`config.mk`:
```
export PLATFORM = asap7
export DESIGN_NAME = sprite_line_evaluator
export DESIGN_NICKNAME = d
export VERILOG_FILES = /design/src/rtl/sprite_line_evaluator.sv
export SDC_FILE = /design/constraint.sdc
export NUM_CORES = 1
export LEC_CHECK = 0
export BUFFER_PORTS_ARGS = -buffer_cell BUFx2_ASAP7_75t_R
export CORE_ASPECT_RATIO = 2
export CORE_MARGIN = 2
export CORE_UTILIZATION = 25
export CORNER = WC
export DETAILED_ROUTE_END_ITERATION = 16
export GPL_TIMING_DRIVEN = 0
export PLACE_DENSITY = 0.52
export SLEW_MARGIN = 30
export SYNTH_ARGS = -nofsm -noshare
export SYNTH_HDL_FRONTEND = slang
export SYNTH_SLANG_ARGS = --single-unit
```
`constraint.sdc`:
```
# times in ps, capacitances in fF
create_clock -name CLK -period 1630 [get_ports CLK]
set_input_delay 244.5 -clock CLK [delete_from_list [all_inputs] [get_ports CLK]]
set_output_delay 244.5 -clock CLK [all_outputs]
set_load 1 [all_outputs]
```
`src/rtl/sprite_line_evaluator.sv`:
```
// Per-scanline sprite evaluation: scans primary OAM, copies entries in range of the next
// line into secondary OAM and reports sprite count, sprite-0 candidacy and sticky overflow.
module sprite_line_evaluator #(
    parameter int NUM_OAM_ENTRIES  = 64,
    parameter int SPRITES_PER_LINE = 8,
    parameter int OVERFLOW_MODE    = 0,
    localparam int SW = $clog2(SPRITES_PER_LINE * 4),
    localparam int CW = $clog2(SPRITES_PER_LINE + 1)
) (
    input  logic          CLK,
    input  logic          RST,
    input  logic          tick,
    input  logic          start,
    input  logic [8:0]    lineCount,
    input  logic          spriteSize,
    input  logic          clearOverflow,
    output logic [7:0]    oamReadAddr,
    input  logic [7:0]    oamReadData,
    output logic          secWrEn,
    output logic [SW-1:0] secWrAddr,
    output logic [7:0]    secWrData,
    output logic [CW-1:0] spriteCount,
    output logic          sprite0InRange,
    output logic          spriteOverflow,
    output logic          done
);

    localparam int NW = $clog2(NUM_OAM_ENTRIES);

    typedef enum logic [2:0] {
        IDLE,
        CLEAR,
        ISSUE_Y,
        CHECK_Y,
        COPY1,
        COPY2,
        COPY3,
        DONE
    } state_t;

    state_t        state_q, state_d;
    logic [NW-1:0] n_q, n_d;
    logic [1:0]    m_q, m_d;
    logic [SW-1:0] clr_q, clr_d;
    logic [7:0]    rd_addr_q, rd_addr_d;
    logic          wr_en_q, wr_en_d;
    logic [SW-1:0] wr_addr_q, wr_addr_d;
    logic [7:0]    wr_data_q, wr_data_d;
    logic [CW-1:0] count_q, count_d;
    logic          sprite0_q, sprite0_d;
    logic          overflow_q, overflow_d;
    logic          done_q, done_d;

    logic [7:0]    entry_base;
    logic [SW-1:0] slot_base;
    logic [9:0]    y_diff;
    logic          in_range;
    logic          slots_full;
    logic          last_entry;
    logic          last_clear;

    assign entry_base = 8'({n_q, 2'b00});
    assign slot_base  = SW'({count_q, 2'b00});
    // Negative difference (sprite starts below the line) shows up as bit 9 set.
    assign y_diff     = {1'b0, lineCount} - {2'b00, oamReadData};
    assign in_range   = !y_diff[9] && (y_diff < (spriteSize ? 10'd16 : 10'd8));
    assign slots_full = (count_q == CW'(SPRITES_PER_LINE));
    assign last_entry = (n_q == NW'(NUM_OAM_ENTRIES - 1));
    assign last_clear = (clr_q == SW'(SPRITES_PER_LINE * 4 - 1));

    always_comb begin
        state_d    = state_q;
        n_d        = n_q;
        m_d        = m_q;
        clr_d      = clr_q;
        rd_addr_d  = rd_addr_q;
        wr_en_d    = wr_en_q;
        wr_addr_d  = wr_addr_q;
        wr_data_d  = wr_data_q;
        count_d    = count_q;
        sprite0_d  = sprite0_q;
        overflow_d = overflow_q;
        done_d     = done_q;

        if (tick) begin
            wr_en_d = 1'b0;
            if (clearOverflow) begin
                overflow_d = 1'b0;
            end
            if (start) begin
                state_d   = CLEAR;
                n_d       = '0;
                m_d       = '0;
                clr_d     = '0;
                count_d   = '0;
                sprite0_d = 1'b0;
                done_d    = 1'b0;
            end else begin
                unique case (state_q)
                    CLEAR: begin
                        wr_en_d   = 1'b1;
                        wr_addr_d = clr_q;
                        wr_data_d = 8'hFF;
                        clr_d     = clr_q + SW'(1);
                        if (last_clear) begin
                            state_d = ISSUE_Y;
                        end
                    end
                    ISSUE_Y: begin
                        rd_addr_d = entry_base + 8'(m_q);
                        state_d   = CHECK_Y;
                    end
                    CHECK_Y: begin
                        if (!slots_full && in_range) begin
                            wr_en_d   = 1'b1;
                            wr_addr_d = slot_base;
                            wr_data_d = oamReadData;
                            rd_addr_d = entry_base + 8'd1;
                            state_d   = COPY1;
                        end else if (slots_full && in_range) begin
                            overflow_d = 1'b1;
                            done_d     = 1'b1;
                            state_d    = DONE;
                        end else begin
                            // Hardware bug emulation: byte offset walks diagonally once slots are full.
                            if (slots_full && (OVERFLOW_MODE != 0)) begin
                                m_d = m_q + 2'd1;
                            end
                            n_d = n_q + NW'(1);
                            if (last_entry) begin
                                done_d  = 1'b1;
                                state_d = DONE;
                            end else begin
                                state_d = ISSUE_Y;
                            end
                        end
                    end
                    COPY1: begin
                        wr_en_d   = 1'b1;
                        wr_addr_d = slot_base + SW'(1);
                        wr_data_d = oamReadData;
                        rd_addr_d = entry_base + 8'd2;
                        state_d   = COPY2;
                    end
                    COPY2: begin
                        wr_en_d   = 1'b1;
                        wr_addr_d = slot_base + SW'(2);
                        wr_data_d = oamReadData;
                        rd_addr_d = entry_base + 8'd3;
                        state_d   = COPY3;
                    end
                    COPY3: begin
                        wr_en_d   = 1'b1;
                        wr_addr_d = slot_base + SW'(3);
                        wr_data_d = oamReadData;
                        count_d   = count_q + CW'(1);
                        sprite0_d = sprite0_q | (n_q == '0);
                        n_d       = n_q + NW'(1);
                        if (last_entry) begin
                            done_d  = 1'b1;
                            state_d = DONE;
                        end else begin
                            state_d = ISSUE_Y;
                        end
                    end
                    default: begin
                    end
                endcase
            end
        end
    end

    always_ff @(posedge CLK or posedge RST) begin
        if (RST) begin
            state_q    <= IDLE;
            n_q        <= '0;
            m_q        <= '0;
            clr_q      <= '0;
            rd_addr_q  <= '0;
            wr_en_q    <= 1'b0;
            wr_addr_q  <= '0;
            wr_data_q  <= '0;
            count_q    <= '0;
            sprite0_q  <= 1'b0;
            overflow_q <= 1'b0;
            done_q     <= 1'b1;
        end else begin
            state_q    <= state_d;
            n_q        <= n_d;
            m_q        <= m_d;
            clr_q      <= clr_d;
            rd_addr_q  <= rd_addr_d;
            wr_en_q    <= wr_en_d;
            wr_addr_q  <= wr_addr_d;
            wr_data_q  <= wr_data_d;
            count_q    <= count_d;
            sprite0_q  <= sprite0_d;
            overflow_q <= overflow_d;
            done_q     <= done_d;
        end
    end

    // A registered strobe is only presented on dot-enabled cycles.
    assign secWrEn        = wr_en_q & tick;
    assign secWrAddr      = wr_addr_q;
    assign secWrData      = wr_data_q;
    assign oamReadAddr    = rd_addr_q;
    assign spriteCount    = count_q;
    assign sprite0InRange = sprite0_q;
    assign spriteOverflow = overflow_q;
    assign done           = done_q;

endmodule

```
Word level (Yosys, flattened, before mapping) --
Index checks and enable logic that the tools add are counted.
Storage, ports and cells: bits in registers 43, input bits 23, output and inout bits 29, logic and storage cells 97
Operators by class: reductions and logical operators 23, bitwise operators 3, mux-type cells 36, order comparisons 1, equal/unequal tests 13, add/subtract/negate cells 10
Operators with widths (count):
- $pmux W8 S4 | 1
- $pmux W5 S5 | 1
- $pmux W8 S3 | 1
- $mux W5 | 4
- $mux W6 | 3
- $pmux W3 S6 | 1
- $add A8 B2 Y8 const B | 2
- $mux W8 | 2
- $reduce_and A4 Y1 | 4
- $mux W3 | 5
- $mux W1 | 13
- $pmux W6 S2 | 1
- $add A5 B1 Y5 const B | 2
- $add A5 B2 Y5 const B | 2
- $lt A10 B5 Y1 | 1
- $sub A9 B8 Y10 | 1
- $eq A3 B3 Y1 const B | 3
- $ne A3 B3 Y1 const B | 3
- $add A8 B1 Y8 const B | 1
- $mux W4 | 2
- $reduce_bool A7 Y1 | 1
- $add A6 B1 Y6 const B | 1
- $eq A3 B2 Y1 const B | 2
- $eq A6 B6 Y1 const B | 1
- 20 further kinds | 28

Logic depth before layout (Yosys ltp) --
Gate-level depths: netlist of run 1.
word-level depth 8, depth in mapped cells 10, gate-level depth less buffers 9

Worst setup path after synthesis of run 1 --
OpenSTA, ideal clock, no wires.
path kind input -> register, start input port lineCount[0], end register wr_addr_q[3] (netlist: secWrAddr[3]), setup slack 924.0 ps, library setup time 33.9 ps, stages 10, data required time 1596.1 ps, arrival time 672.0 ps, buffers on the path 1, cell sequence INVx1 > AO21x1 > AOI211x1 > OA211x2 > OAI21x1 > AND5x2 > AO31x2 > BUFx6f > AND4x1 > AO21x2
Between the ends: word-level cells in the longest chain between the ends 6, elaborated cells between the ends (all ways) 7, classes of those cells add/sub (1); order compare (1); eq/ne (1); reduce/logical (4)
RTL lines:
- from (decl) | RTL line 14 | input logic [8:0] lineCount,
- $sub A9 B8 Y10 (*) | RTL line 65 | assign y_diff = {1'b0, lineCount} - {2'b00, oamReadData};
- $lt A10 B5 Y1 / $logic_not A1 Y1 (equally long branches) | RTL line 66 | assign in_range = !y_diff[9] && (y_diff < (spriteSize ? 10'd16 : 10'd8));
- $logic_and A1 B1 Y1 (*) | RTL line 66
- $logic_and A1 B1 Y1 (*) | RTL line 114 | if (!slots_full && in_range) begin
- $ne A2 B2 Y1 (no line) (*)
- $reduce_and A4 Y1 (no line) (*)
- to (signal assigned) | RTL line 194 | wr_addr_q <= wr_addr_d;
- to (decl) | RTL line 47 | logic [SW-1:0] wr_addr_q, wr_addr_d;
Every way passes the cells marked *; elsewhere a longest branch is shown, timed or not. A chain may end at the register's enable or synchronous reset.

Final worst setup path of run 1 --
start input port lineCount[5], end register wr_addr_q[3] (netlist: secWrAddr[3])
The elaborated chain is that of the path after synthesis.

==> impl_metrics.env, run 1 <==
export IMPL_yosysTopAreaCell="DFFASRHQNx1"
export IMPL_synthCells=343
export IMPL_wl_per_cell_um=1.88
export IMPL_m3_length_um=649
export IMPL_synth_top_area_share_pct=36.2
export IMPL_timing_max_transition_violations_final=0
export IMPL_cts_buffers=5
export IMPL_synth_async_reset_ratio_pct=100
export IMPL_power_leakage_nw=574
export IMPL_synth_compound_area_share_pct=25.3
export IMPL_fin_nets=467
export IMPL_die_y_um=23.0
export IMPL_pre_cts_slack_ps=847
export IMPL_yosysMostFrequentCell="INVx1"
export IMPL_min_period_ps=689
export IMPL_synthTopCellsByArea="DFFASRHQNx1 (36%), INVx1 (6.1%), AO21x1 (5.0%), NAND2x1 (5.0%), XNOR2x2 (3.6%)"
export IMPL_cts_root_buffer="BUFx4"
export IMPL_globalRouteTotalUtil_pct=4.29
export IMPL_cp_required_ps=1687
export IMPL_synth_xor_area_share_pct=5.76
export IMPL_place_gp_congestion=0.545
export IMPL_io_buffer_count=50
export IMPL_vias_per_cell=5.90
export IMPL_hold_buffers=0
export IMPL_clock_latency_ps=84
export IMPL_cp_top_family="simple AND/OR/NAND/NOR gates"
export IMPL_skew_ps=5.95
export IMPL_crit_path_start_kind="input port"
export IMPL_first_iter_violations=78
export IMPL_start_util_pct=25.7
export IMPL_m4_length_um=74
export IMPL_slew_headroom_pct=65.2
export IMPL_synth_cell_types=41
export IMPL_grt_pass1_vias=3306
export IMPL_highest_layer="M5"
export IMPL_synth_simple_area_share_pct=22.1
export IMPL_grt_pass1_wl_mm=1.70
export IMPL_min_path_type="register to register"
export IMPL_n_antenna_cell=0
export IMPL_first_pass_iters=2
export IMPL_cts_setup_buffers=0
export IMPL_cts_tree="built"
export IMPL_hold_violations=0
export IMPL_synthTopCellsByCount="INVx1 (63), DFFASRHQNx1 (43), AO21x1 (26), NAND2x1 (26), AND3x1 (16)"
export IMPL_die_area_um2=310
export IMPL_rsz0062_at_grt="false"
export IMPL_htree_levels=2
export IMPL_critPathArrivalTime_ps=746
export IMPL_drive_gt1_share_pct=33.0
export IMPL_worst_pin_slew_ps=112
export IMPL_cp_cell_sequence="BUFx2 -> XNOR2x2 -> AND3x1 -> NAND2x1 -> OA211x2 -> XOR2x2 -> AND5x2 -> AO31x2 -> BUFx6f -> AND4x1 -> AO21x2"
export IMPL_synthAdderAreaFrac_pct=1.16
export IMPL_syn_avg_cell_area_um2=0.131
export IMPL_grt_overflow=0
export IMPL_cap_viol_max_count=0
export IMPL_synth_comb_area_leader="compound AO/OA/AOI/OAI gates"
export IMPL_end_kind="register"
export IMPL_cts_repair_resized=0
export IMPL_wirelength_mm=1.10
export IMPL_grt_max_degree=21
export IMPL_hpwl_um=924
export IMPL_synth_seq_cells=43
export IMPL_drc=0
export IMPL_clk_pin_slew_ps=42
export IMPL_setup_viol=0
export IMPL_critPathKind="input port to register"
export IMPL_setup_ws_ps=941
export IMPL_status="completed"
export IMPL_p_per_area_nw_per_um2=1030
export IMPL_critPathMaxFanout=10
export IMPL_num_rows=69
export IMPL_cts_max_path_buffers=2
export IMPL_whs_ps=82.7
export IMPL_core_um2=175
export IMPL_finalSetupTns_ps=0
export IMPL_synth_main_ff_cell="DFFASRHQNx1"
export IMPL_die_w_um=13.5
export IMPL_vias=3439
export IMPL_area_growth_pct=24.0
export IMPL_ys_seq_area_share_pct=36.2
export IMPL_antenna_left=0
export IMPL_ioPinCount=52
export IMPL_fmax_ghz=1.45
export IMPL_wl_m2_um=344
export IMPL_ir_drop_uv=315
export IMPL_post_route_period_util_pct=42.3
export IMPL_cts_sink_count=43
export IMPL_netlist_area_um2=45.1
export IMPL_cpPeakStageDelay_ps=68
export IMPL_synth_warnings=1
export IMPL_crit_buf_inv=2
export IMPL_critPathSlowestCell="AND5x2"
==> per-layer routing <==
layer  vias to the layer above  GRT usage (%)
M1                        1327              -
M2                        1927           7.32
M3                         154           10.5
M4                          31           1.42
M5                           0           1.18
M6                           0              0
M7                           -              0
==> layout make-up <==
type,count,area [um^2]
buffer,16,1.50
sequential,43,16.3
tie,43,1.88
inverter,63,2.78
clock inverter,2,0.175
tap,138,4.02
timing repair buffer,52,4.05
multi-input combinational,220,24.5
fill,901,119
clock buffer,6,0.714
==> stage by stage <==
stage / util (%) / std cells / power [mW] / area, um^2
2_1_floorplan: - / 385 / 0.0379 / 46.9
3_3_place_gp: 31.2 / 573 / 0.0424 / 54.6
3_5_place_dp: 31.4 / 575 / 0.0428 / 55.0
4_1_cts: 31.9 / 583 / 0.0582 / 55.9
5_1_grt: 31.9 / 583 / 0.0601 / 55.9
6_report: 31.9 / 583 / 0.0577 / 55.9
==> cells by family (layout without fill, tap and decap cells) <==
group,count (synthesis),after routing
buffers and inverters,79,139
and+or+nand+nor,104,104
adders and majority gates,4,4
xor gates and xnor gates,16,16
other,1,43
DFF,43,43
AOI/OAI and AO/OA,96,96
==> state kept, by name, summed over array words and instances, names as in the netlist <==
register / cells
sprite0InRange: 1
clr_q: 5
wr_en_q: 1
done: 1
secWrAddr: 5
secWrData: 8
spriteOverflow: 1
n_q: 6
state_q: 3
oamReadAddr: 8
spriteCount: 4
==> power breakdown <==
| part | leakage, nW | internal, mW | switching, mW |
|---|---|---|---|
| clock network | 15.3 | 0.00689 | 0.00872 |
| logic | 460 | 0.00858 | 0.00960 |
| registers | 98.9 | 0.0210 | 0.00234 |
==> layout by cell type (no fill, tap or decap), drive strengths merged, types with 11 or more instances in the layout <==
master / instances
BUF: 74
INV: 65
DFFASRHQN: 43
TIEHI: 43
NAND2: 29
AO21: 28
AND3: 16
OA21: 15
XNOR2: 12
AND2: 11
==> path summary, 6_finish.rpt <==
check | from | end | slack (ps) | cells past startpoint
hold reg to reg | secWrData[5] | secWrData[5] | 83 | 1
min in group asynchronous | RST | wr_en_q | 168 | 2
hold / removal | secWrData[5] | secWrData[5] | 83 | 1
setup / recovery | lineCount[5] | secWrAddr[3] | 941 | 11
setup reg to reg | state_q[1] | n_q[5] | 1077 | 10
max in group asynchronous | RST | done | 1326 | 4
Power figures use the tool's default switching activity.
==> run 2: changes to the inputs <==
PLACE_DENSITY = 0.54   (was 0.52)
clock period = 608 ps   (was 1630 ps; I/O delays follow)
==> run 2 against run 1 <==
  * Die area did not move
  * Hold slack worse by 68 ps
  * Core utilization fell by 0.058 points
  * Power increased to 2.6 times the previous value
  * Non-clock buffer count did not move
  * Sequential power increased to 2.7 times the previous value
  * Critical path depth down 1
  * Clock power increased by 130%
  * Critical endpoint is now n_q[5]
  * Largest cell class unchanged
==> impl_metrics.env, run 2 (synthesis gave the netlist of run 1 again) <==
export IMPL_r2r_setup_slack_ps=64
export IMPL_setup_ws_ps=63.9
export IMPL_grt_pass1_wl_mm=1.76
export IMPL_vias=3340
export IMPL_start_util_pct=25.7
export IMPL_htree_levels=2
export IMPL_cp_cell_sequence="BUFx2 -> INVx1 -> AND3x1 -> AND2x2 -> AO21x1 -> NOR2x1 -> NOR2x1 -> OA31x2 -> AND4x1 -> AO21x2"
export IMPL_sw_frac_of_total_pct=36.6
export IMPL_drc=0
export IMPL_nFillCells=874
export IMPL_core_um2=175
export IMPL_vias_per_cell=5.73
export IMPL_post_route_period_util_pct=89.5
export IMPL_end_kind="register"
export IMPL_worst_path_most_repeated_cell="NOR2x1"
export IMPL_critPathArrivalTime_ps=603
export IMPL_cts_sink_count=43
export IMPL_m4_length_um=56
export IMPL_die_area_um2=310
export IMPL_critPathKind="register to register"
export IMPL_cts_buffers=5
export IMPL_die_y_um=23.0
export IMPL_layout_common_cells="BUFx2 (64), INVx1 (62), DFFASRHQNx1 (43), TIEHIx1 (43)"
export IMPL_switchingPower_uw=54.1
export IMPL_cts_max_path_buffers=2
export IMPL_min_period_ps=544
export IMPL_die_w_um=13.5
export IMPL_first_iter_violations=54
export IMPL_first_pass_iters=3
export IMPL_status="completed"
export IMPL_cp_required_ps=667
export IMPL_fin_nets=467
export IMPL_worst_pin_slew_ps=115
export IMPL_wirelength_mm=1.11
export IMPL_pwr_share_comb_pct=33.2
export IMPL_wl_per_cell_um=1.91
export IMPL_slew_headroom_pct=64.0
export IMPL_pre_cts_slack_ps=-23.5
export IMPL_cts_repair_resized=0
export IMPL_hold_violations=0
export IMPL_critPathSlowestCell="DFFASRHQNx1"
export IMPL_globalRouteTotalUtil_pct=4.45
export IMPL_grt_pass1_vias=3382
export IMPL_clk_pin_slew_ps=38
export IMPL_multiInputGateArea_um2=24.5
export IMPL_place_gp_congestion=0.553
export IMPL_placed_cells=575
export IMPL_p_per_area_nw_per_um2=2650
export IMPL_fin_cells=583
export IMPL_cts_root_buffer="BUFx4"
export IMPL_rsz0062_at_grt="false"
export IMPL_timing_max_transition_violations_final=0
export IMPL_io_buffer_count=50
export IMPL_ir_drop_uv=712
export IMPL_seqCellArea_um2=16.3
export IMPL_clock_latency_ps=83
export IMPL_cpPeakStageDelay_ps=89
export IMPL_cap_viol_max_count=0
export IMPL_critPathMaxFanout=9
export IMPL_skew_ps=5.18
export IMPL_grt_max_degree=20
export IMPL_num_rows=69
export IMPL_fmax_ghz=1.84
export IMPL_hpwl_um=946
export IMPL_antenna_left=0
export IMPL_area_growth_pct=23.8
export IMPL_final_common_cell="BUFx2"
export IMPL_min_path_type="input port to asynchronous set/reset pin"
export IMPL_grt_overflow=0
export IMPL_power_leakage_nw=571
export IMPL_drive_gt1_share_pct=33.0
export IMPL_ioPinCount=52
export IMPL_n_antenna_cell=0
export IMPL_p_int_uw=93.3
export IMPL_power_frac_clock_pct=24.4
export IMPL_p_seq_share_pct=42.4
export IMPL_cts_tree="built"
export IMPL_m3_length_um=670
export IMPL_crit_path_start_kind="register"
export IMPL_final_util_pct=31.9
export IMPL_wl_m2_um=339
export IMPL_cts_setup_buffers=0
export IMPL_hold_buffers=0
export IMPL_setup_viol=0
==> run 2: changes by cell type in the layout (fill, tap and decap cells not counted) <==
cell,change
INVx5,-1
BUFx2,+1
INVx3,+1
BUFx6f,-1
==> run 2: per-stage QoR <==
step / total power, mW / hold slack, ps / TNS [ps] / cell area (um^2)
floorplan: 0.101 / 80.2 / 0 / 46.9
global placement: 0.113 / 83.8 / -126 / 54.6
detailed placement: 0.114 / 84.8 / -209 / 55.1
CTS: 0.150 / 13.1 / 0 / 55.8
global route: 0.154 / 12.8 / 0 / 55.8
finish: 0.148 / 14.5 / 0 / 55.8
==> run 2: layout make-up <==
cell class / instances / area share (%)
buffer: 16 / 2.69
clock buffer: 6 / 1.05
clock inverter: 2 / 0.261
inverter: 63 / 4.99
multi-input combinational: 220 / 43.8
sequential: 43 / 29.2
tap: 138 / 7.21
tie: 43 / 3.37
timing repair buffer: 52 / 7.37
==> run 2: final timing paths <==
path	start	endpoint	cells past startpoint
worst max-delay path	state_q[1]	n_q[5]	10
worst min-delay path	RST	secWrAddr[2]	2
worst max register to register	state_q[1]	n_q[5]	10
worst min register to register	oamReadAddr[6]	oamReadAddr[6]	1
max in group asynchronous	RST	done	3
min in group CLK	clearOverflow	spriteOverflow	4
==> run 2: routing by layer <==
layer  global-route usage (%)  vias to the layer above  share of wire (%)
M7                          0                        -                  0
M6                          0                        0                  0
M5                       1.76                        0                4.0
M4                       1.03                       30                5.0
M3                       11.0                      124                 60
M2                       7.30                     1859                 31
M1                          -                     1327                  -
==> run 2: worst max-delay path: cells and delay by family, from the launching register on <==
kind                   cells  cell delay (ps)
AOI/OAI and AO/OA          3              137
buffers and inverters      2               86
DFF                        1               89
and+or+nand+nor            5              205
==> run 2: power groups by stage <==
stage	clock, mW	combinational (mW)	sequential (mW)
after floorplan	0	0.0374	0.0634
after global placement	0	0.0482	0.0644
after detailed placement	0	0.0495	0.0645
after CTS	0.0371	0.0496	0.0629
after global routing	0.0386	0.0523	0.0634
final	0.0361	0.0491	0.0628
==> run 3: changes to the inputs <==
ABC_AREA = 1   (was default)
==> run 3 against run 2 <==
  * Global-route usage decreased by 0.28 points
  * Non-clock buffer count decreased by 5
  * Clock power decreased by 8.3%
  * Final area increased by 2.1%
  * Sequential power increased by 57%
  * Fmax decreased by 4.4%
  * Power increased by 89%
  * Final cell count increased by 5.7%
  * Count of clock-buffer cells in the layout unchanged
  * Register-to-register slack got worse by 25 ps
  * Hold slack improved by 2.2 ps
==> impl_metrics.env, run 3 <==
export IMPL_worst_pin_slew_ps=153
export IMPL_setup_viol=0
export IMPL_netlist_area_um2=46.2
export IMPL_critPathArrivalTime_ps=626
export IMPL_layout_common_cells="INVx1 (79), BUFx2 (56), NOR2x1 (45), DFFASRHQNx1 (43), TIEHIx1 (43)"
export IMPL_ys_seq_area_share_pct=35.3
export IMPL_synth_main_ff_cell="DFFASRHQNx1"
export IMPL_ioPinCount=52
export IMPL_wl_per_cell_um=1.68
export IMPL_synth_top_area_share_pct=35.3
export IMPL_wirelength_mm=1.03
export IMPL_vias_per_cell=5.23
export IMPL_status="completed"
export IMPL_crit_path_start_kind="register"
export IMPL_drive_gt1_share_pct=22.9
export IMPL_synth_seq_cells=43
export IMPL_min_period_ps=569
export IMPL_first_iter_violations=48
export IMPL_clock_latency_ps=82
export IMPL_yosysTopAreaCell="DFFASRHQNx1"
export IMPL_post_route_period_util_pct=93.6
export IMPL_fin_nets=500
export IMPL_end_kind="register"
export IMPL_syn_avg_cell_area_um2=0.123
export IMPL_synthTopCellsByArea="DFFASRHQNx1 (35%), OAI21x1 (9.1%), NOR2x1 (8.5%), INVx1 (7.6%), NAND2x1 (6.8%)"
export IMPL_ir_drop_uv=1080
export IMPL_synth_async_reset_ratio_pct=100
export IMPL_cts_max_path_buffers=2
export IMPL_finalSetupTns_ps=0
export IMPL_grt_pass1_wl_mm=1.66
export IMPL_cts_tree="built"
export IMPL_first_pass_iters=3
export IMPL_hold_violations=0
export IMPL_grt_max_degree=18
export IMPL_reg2reg_from="state_q[1]"
export IMPL_whs_ps=16.7
export IMPL_final_util_pct=31.5
export IMPL_place_gp_congestion=0.544
export IMPL_synth_warnings=1
export IMPL_drc=0
export IMPL_endpoint="state_q[1]"
export IMPL_core_um2=181
export IMPL_skew_ps=5.18
export IMPL_p_per_area_nw_per_um2=4900
export IMPL_rsz0062_at_grt="false"
export IMPL_fin_cells=616
export IMPL_cts_sink_count=43
export IMPL_cp_required_ps=664
export IMPL_synth_cell_types=33
export IMPL_r2r_setup_slack_ps=39
export IMPL_start_util_pct=25.6
export IMPL_grt_overflow=0
export IMPL_cts_root_buffer="BUFx4"
export IMPL_min_path_type="input port to asynchronous set/reset pin"
export IMPL_critPathKind="register to register"
export IMPL_slew_headroom_pct=52.1
export IMPL_io_buffer_count=49
export IMPL_globalRouteTotalUtil_pct=4.17
export IMPL_timing_max_transition_violations_final=0
export IMPL_synthTopCellsByCount="INVx1 (80), NOR2x1 (45), DFFASRHQNx1 (43)"
export IMPL_grt_pass1_vias=3297
export IMPL_antenna_left=0
export IMPL_die_y_um=23.2
export IMPL_die_w_um=13.6
export IMPL_cap_viol_max_count=0
export IMPL_area_growth_pct=23.2
export IMPL_final_common_cell="INVx1"
export IMPL_htree_levels=2
export IMPL_cts_buffers=5
export IMPL_clk_pin_slew_ps=36
export IMPL_power_leakage_nw=541
export IMPL_placed_cells=608
export IMPL_nFillCells=947
export IMPL_vias=3221
export IMPL_yosysMostFrequentCell="INVx1"
export IMPL_hpwl_um=903
export IMPL_critPathLaunch="state_q[1]"
export IMPL_synthCells=375
export IMPL_die_area_um2=316
export IMPL_r2r_end="state_q[1]"
export IMPL_n_antenna_cell=0
export IMPL_ff2ff_path_depth=13
export IMPL_critPathMaxFanout=7
export IMPL_fmax_ghz=1.76
export IMPL_num_rows=70
run 3: cell count changes after synthesis, sizes merged, moves of 10 or more:
| cell | change |
|---|---|
| OA21 | -10 |
| NOR2 | +38 |
| INV | +21 |
| OR4 | -10 |
| OAI21 | +30 |
run 3: cell type report:
type	instances	area (um^2)	share of cell area, %
Multi-Input combinational cell	237	24.9	43.7
Sequential cell	43	16.3	28.6
Timing Repair Buffer	53	4.16	7.29
Tap cell	140	4.08	7.17
Inverter	84	3.76	6.60
Tie cell	43	1.88	3.30
Buffer	10	1.28	2.25
Clock buffer	6	0.583	1.02
run 3: critical path, cell delays in order (launching register included):
cell         delay [ps]
DFFASRHQNx1          99
INVx1                43
AND3x1               45
BUFx2                46
INVx2                28
NAND2x2              37
INVx1                31
AND4x1               29
OR2x2                35
AOI21x1              32
AND2x2               42
INVx1                21
NOR2x1               16
AO22x1               37
run 3: where the power goes:
group	switching [mW]	total (mW)	internal, mW
registers	0.0150	0.0986	0.0836
clock network	0.0201	0.0331	0.0129
logic	0.0819	0.148	0.0651
run 3: worst min path at each step:
stage	from	end	slack, ps	cells after the start
3_5_place_dp	secWrData[2]	secWrData[2]	82	1
2_1_floorplan	secWrData[0]	secWrData[0]	79	1
3_3_place_gp	secWrData[2]	secWrData[2]	82	1
4_1_cts	RST	secWrAddr[4]	16	2
5_1_grt	RST	secWrAddr[4]	13	2
6_report	RST	secWrAddr[4]	17	2
run 3: metrics by stage:
step	instance area, um^2	power [mW]	worst slack [ps]
6_report	57.0	0.279	38.9
2_1_floorplan	48.1	0.211	29.5
3_3_place_gp	55.7	0.247	-24.1
4_1_cts	56.9	0.284	10.9
5_1_grt	57.0	0.295	13.1
3_5_place_dp	56.2	0.249	-26.7
run 3: per-layer routing:
metal	wire length [um]	part of all wire (%)	up-vias	track usage, %
M1	-	-	1324	-
M2	305	30	1772	6.58
M3	623	60	98	10.4
M4	66	6.4	27	1.39
M5	37	3.6	0	1.39
M6	0	0	0	0
M7	0	0	-	0
run 3: cell families after synthesis:
kind of cell | after synthesis | share of synthesized area (%)
simple gates | 127 | 26.4
other cells | 1 | 0.0946
buf+inv | 94 | 10.9
flops | 43 | 35.3
compound gates | 96 | 22.4
xor+xnor | 14 | 4.95
run 3: repair_timing:
item,4_1_cts,5_1_grt
hold buffers,0,0
setup endpoints to repair,13,1
setup buffers,2,0
pin swaps,0,0
gates resized for setup,0,1
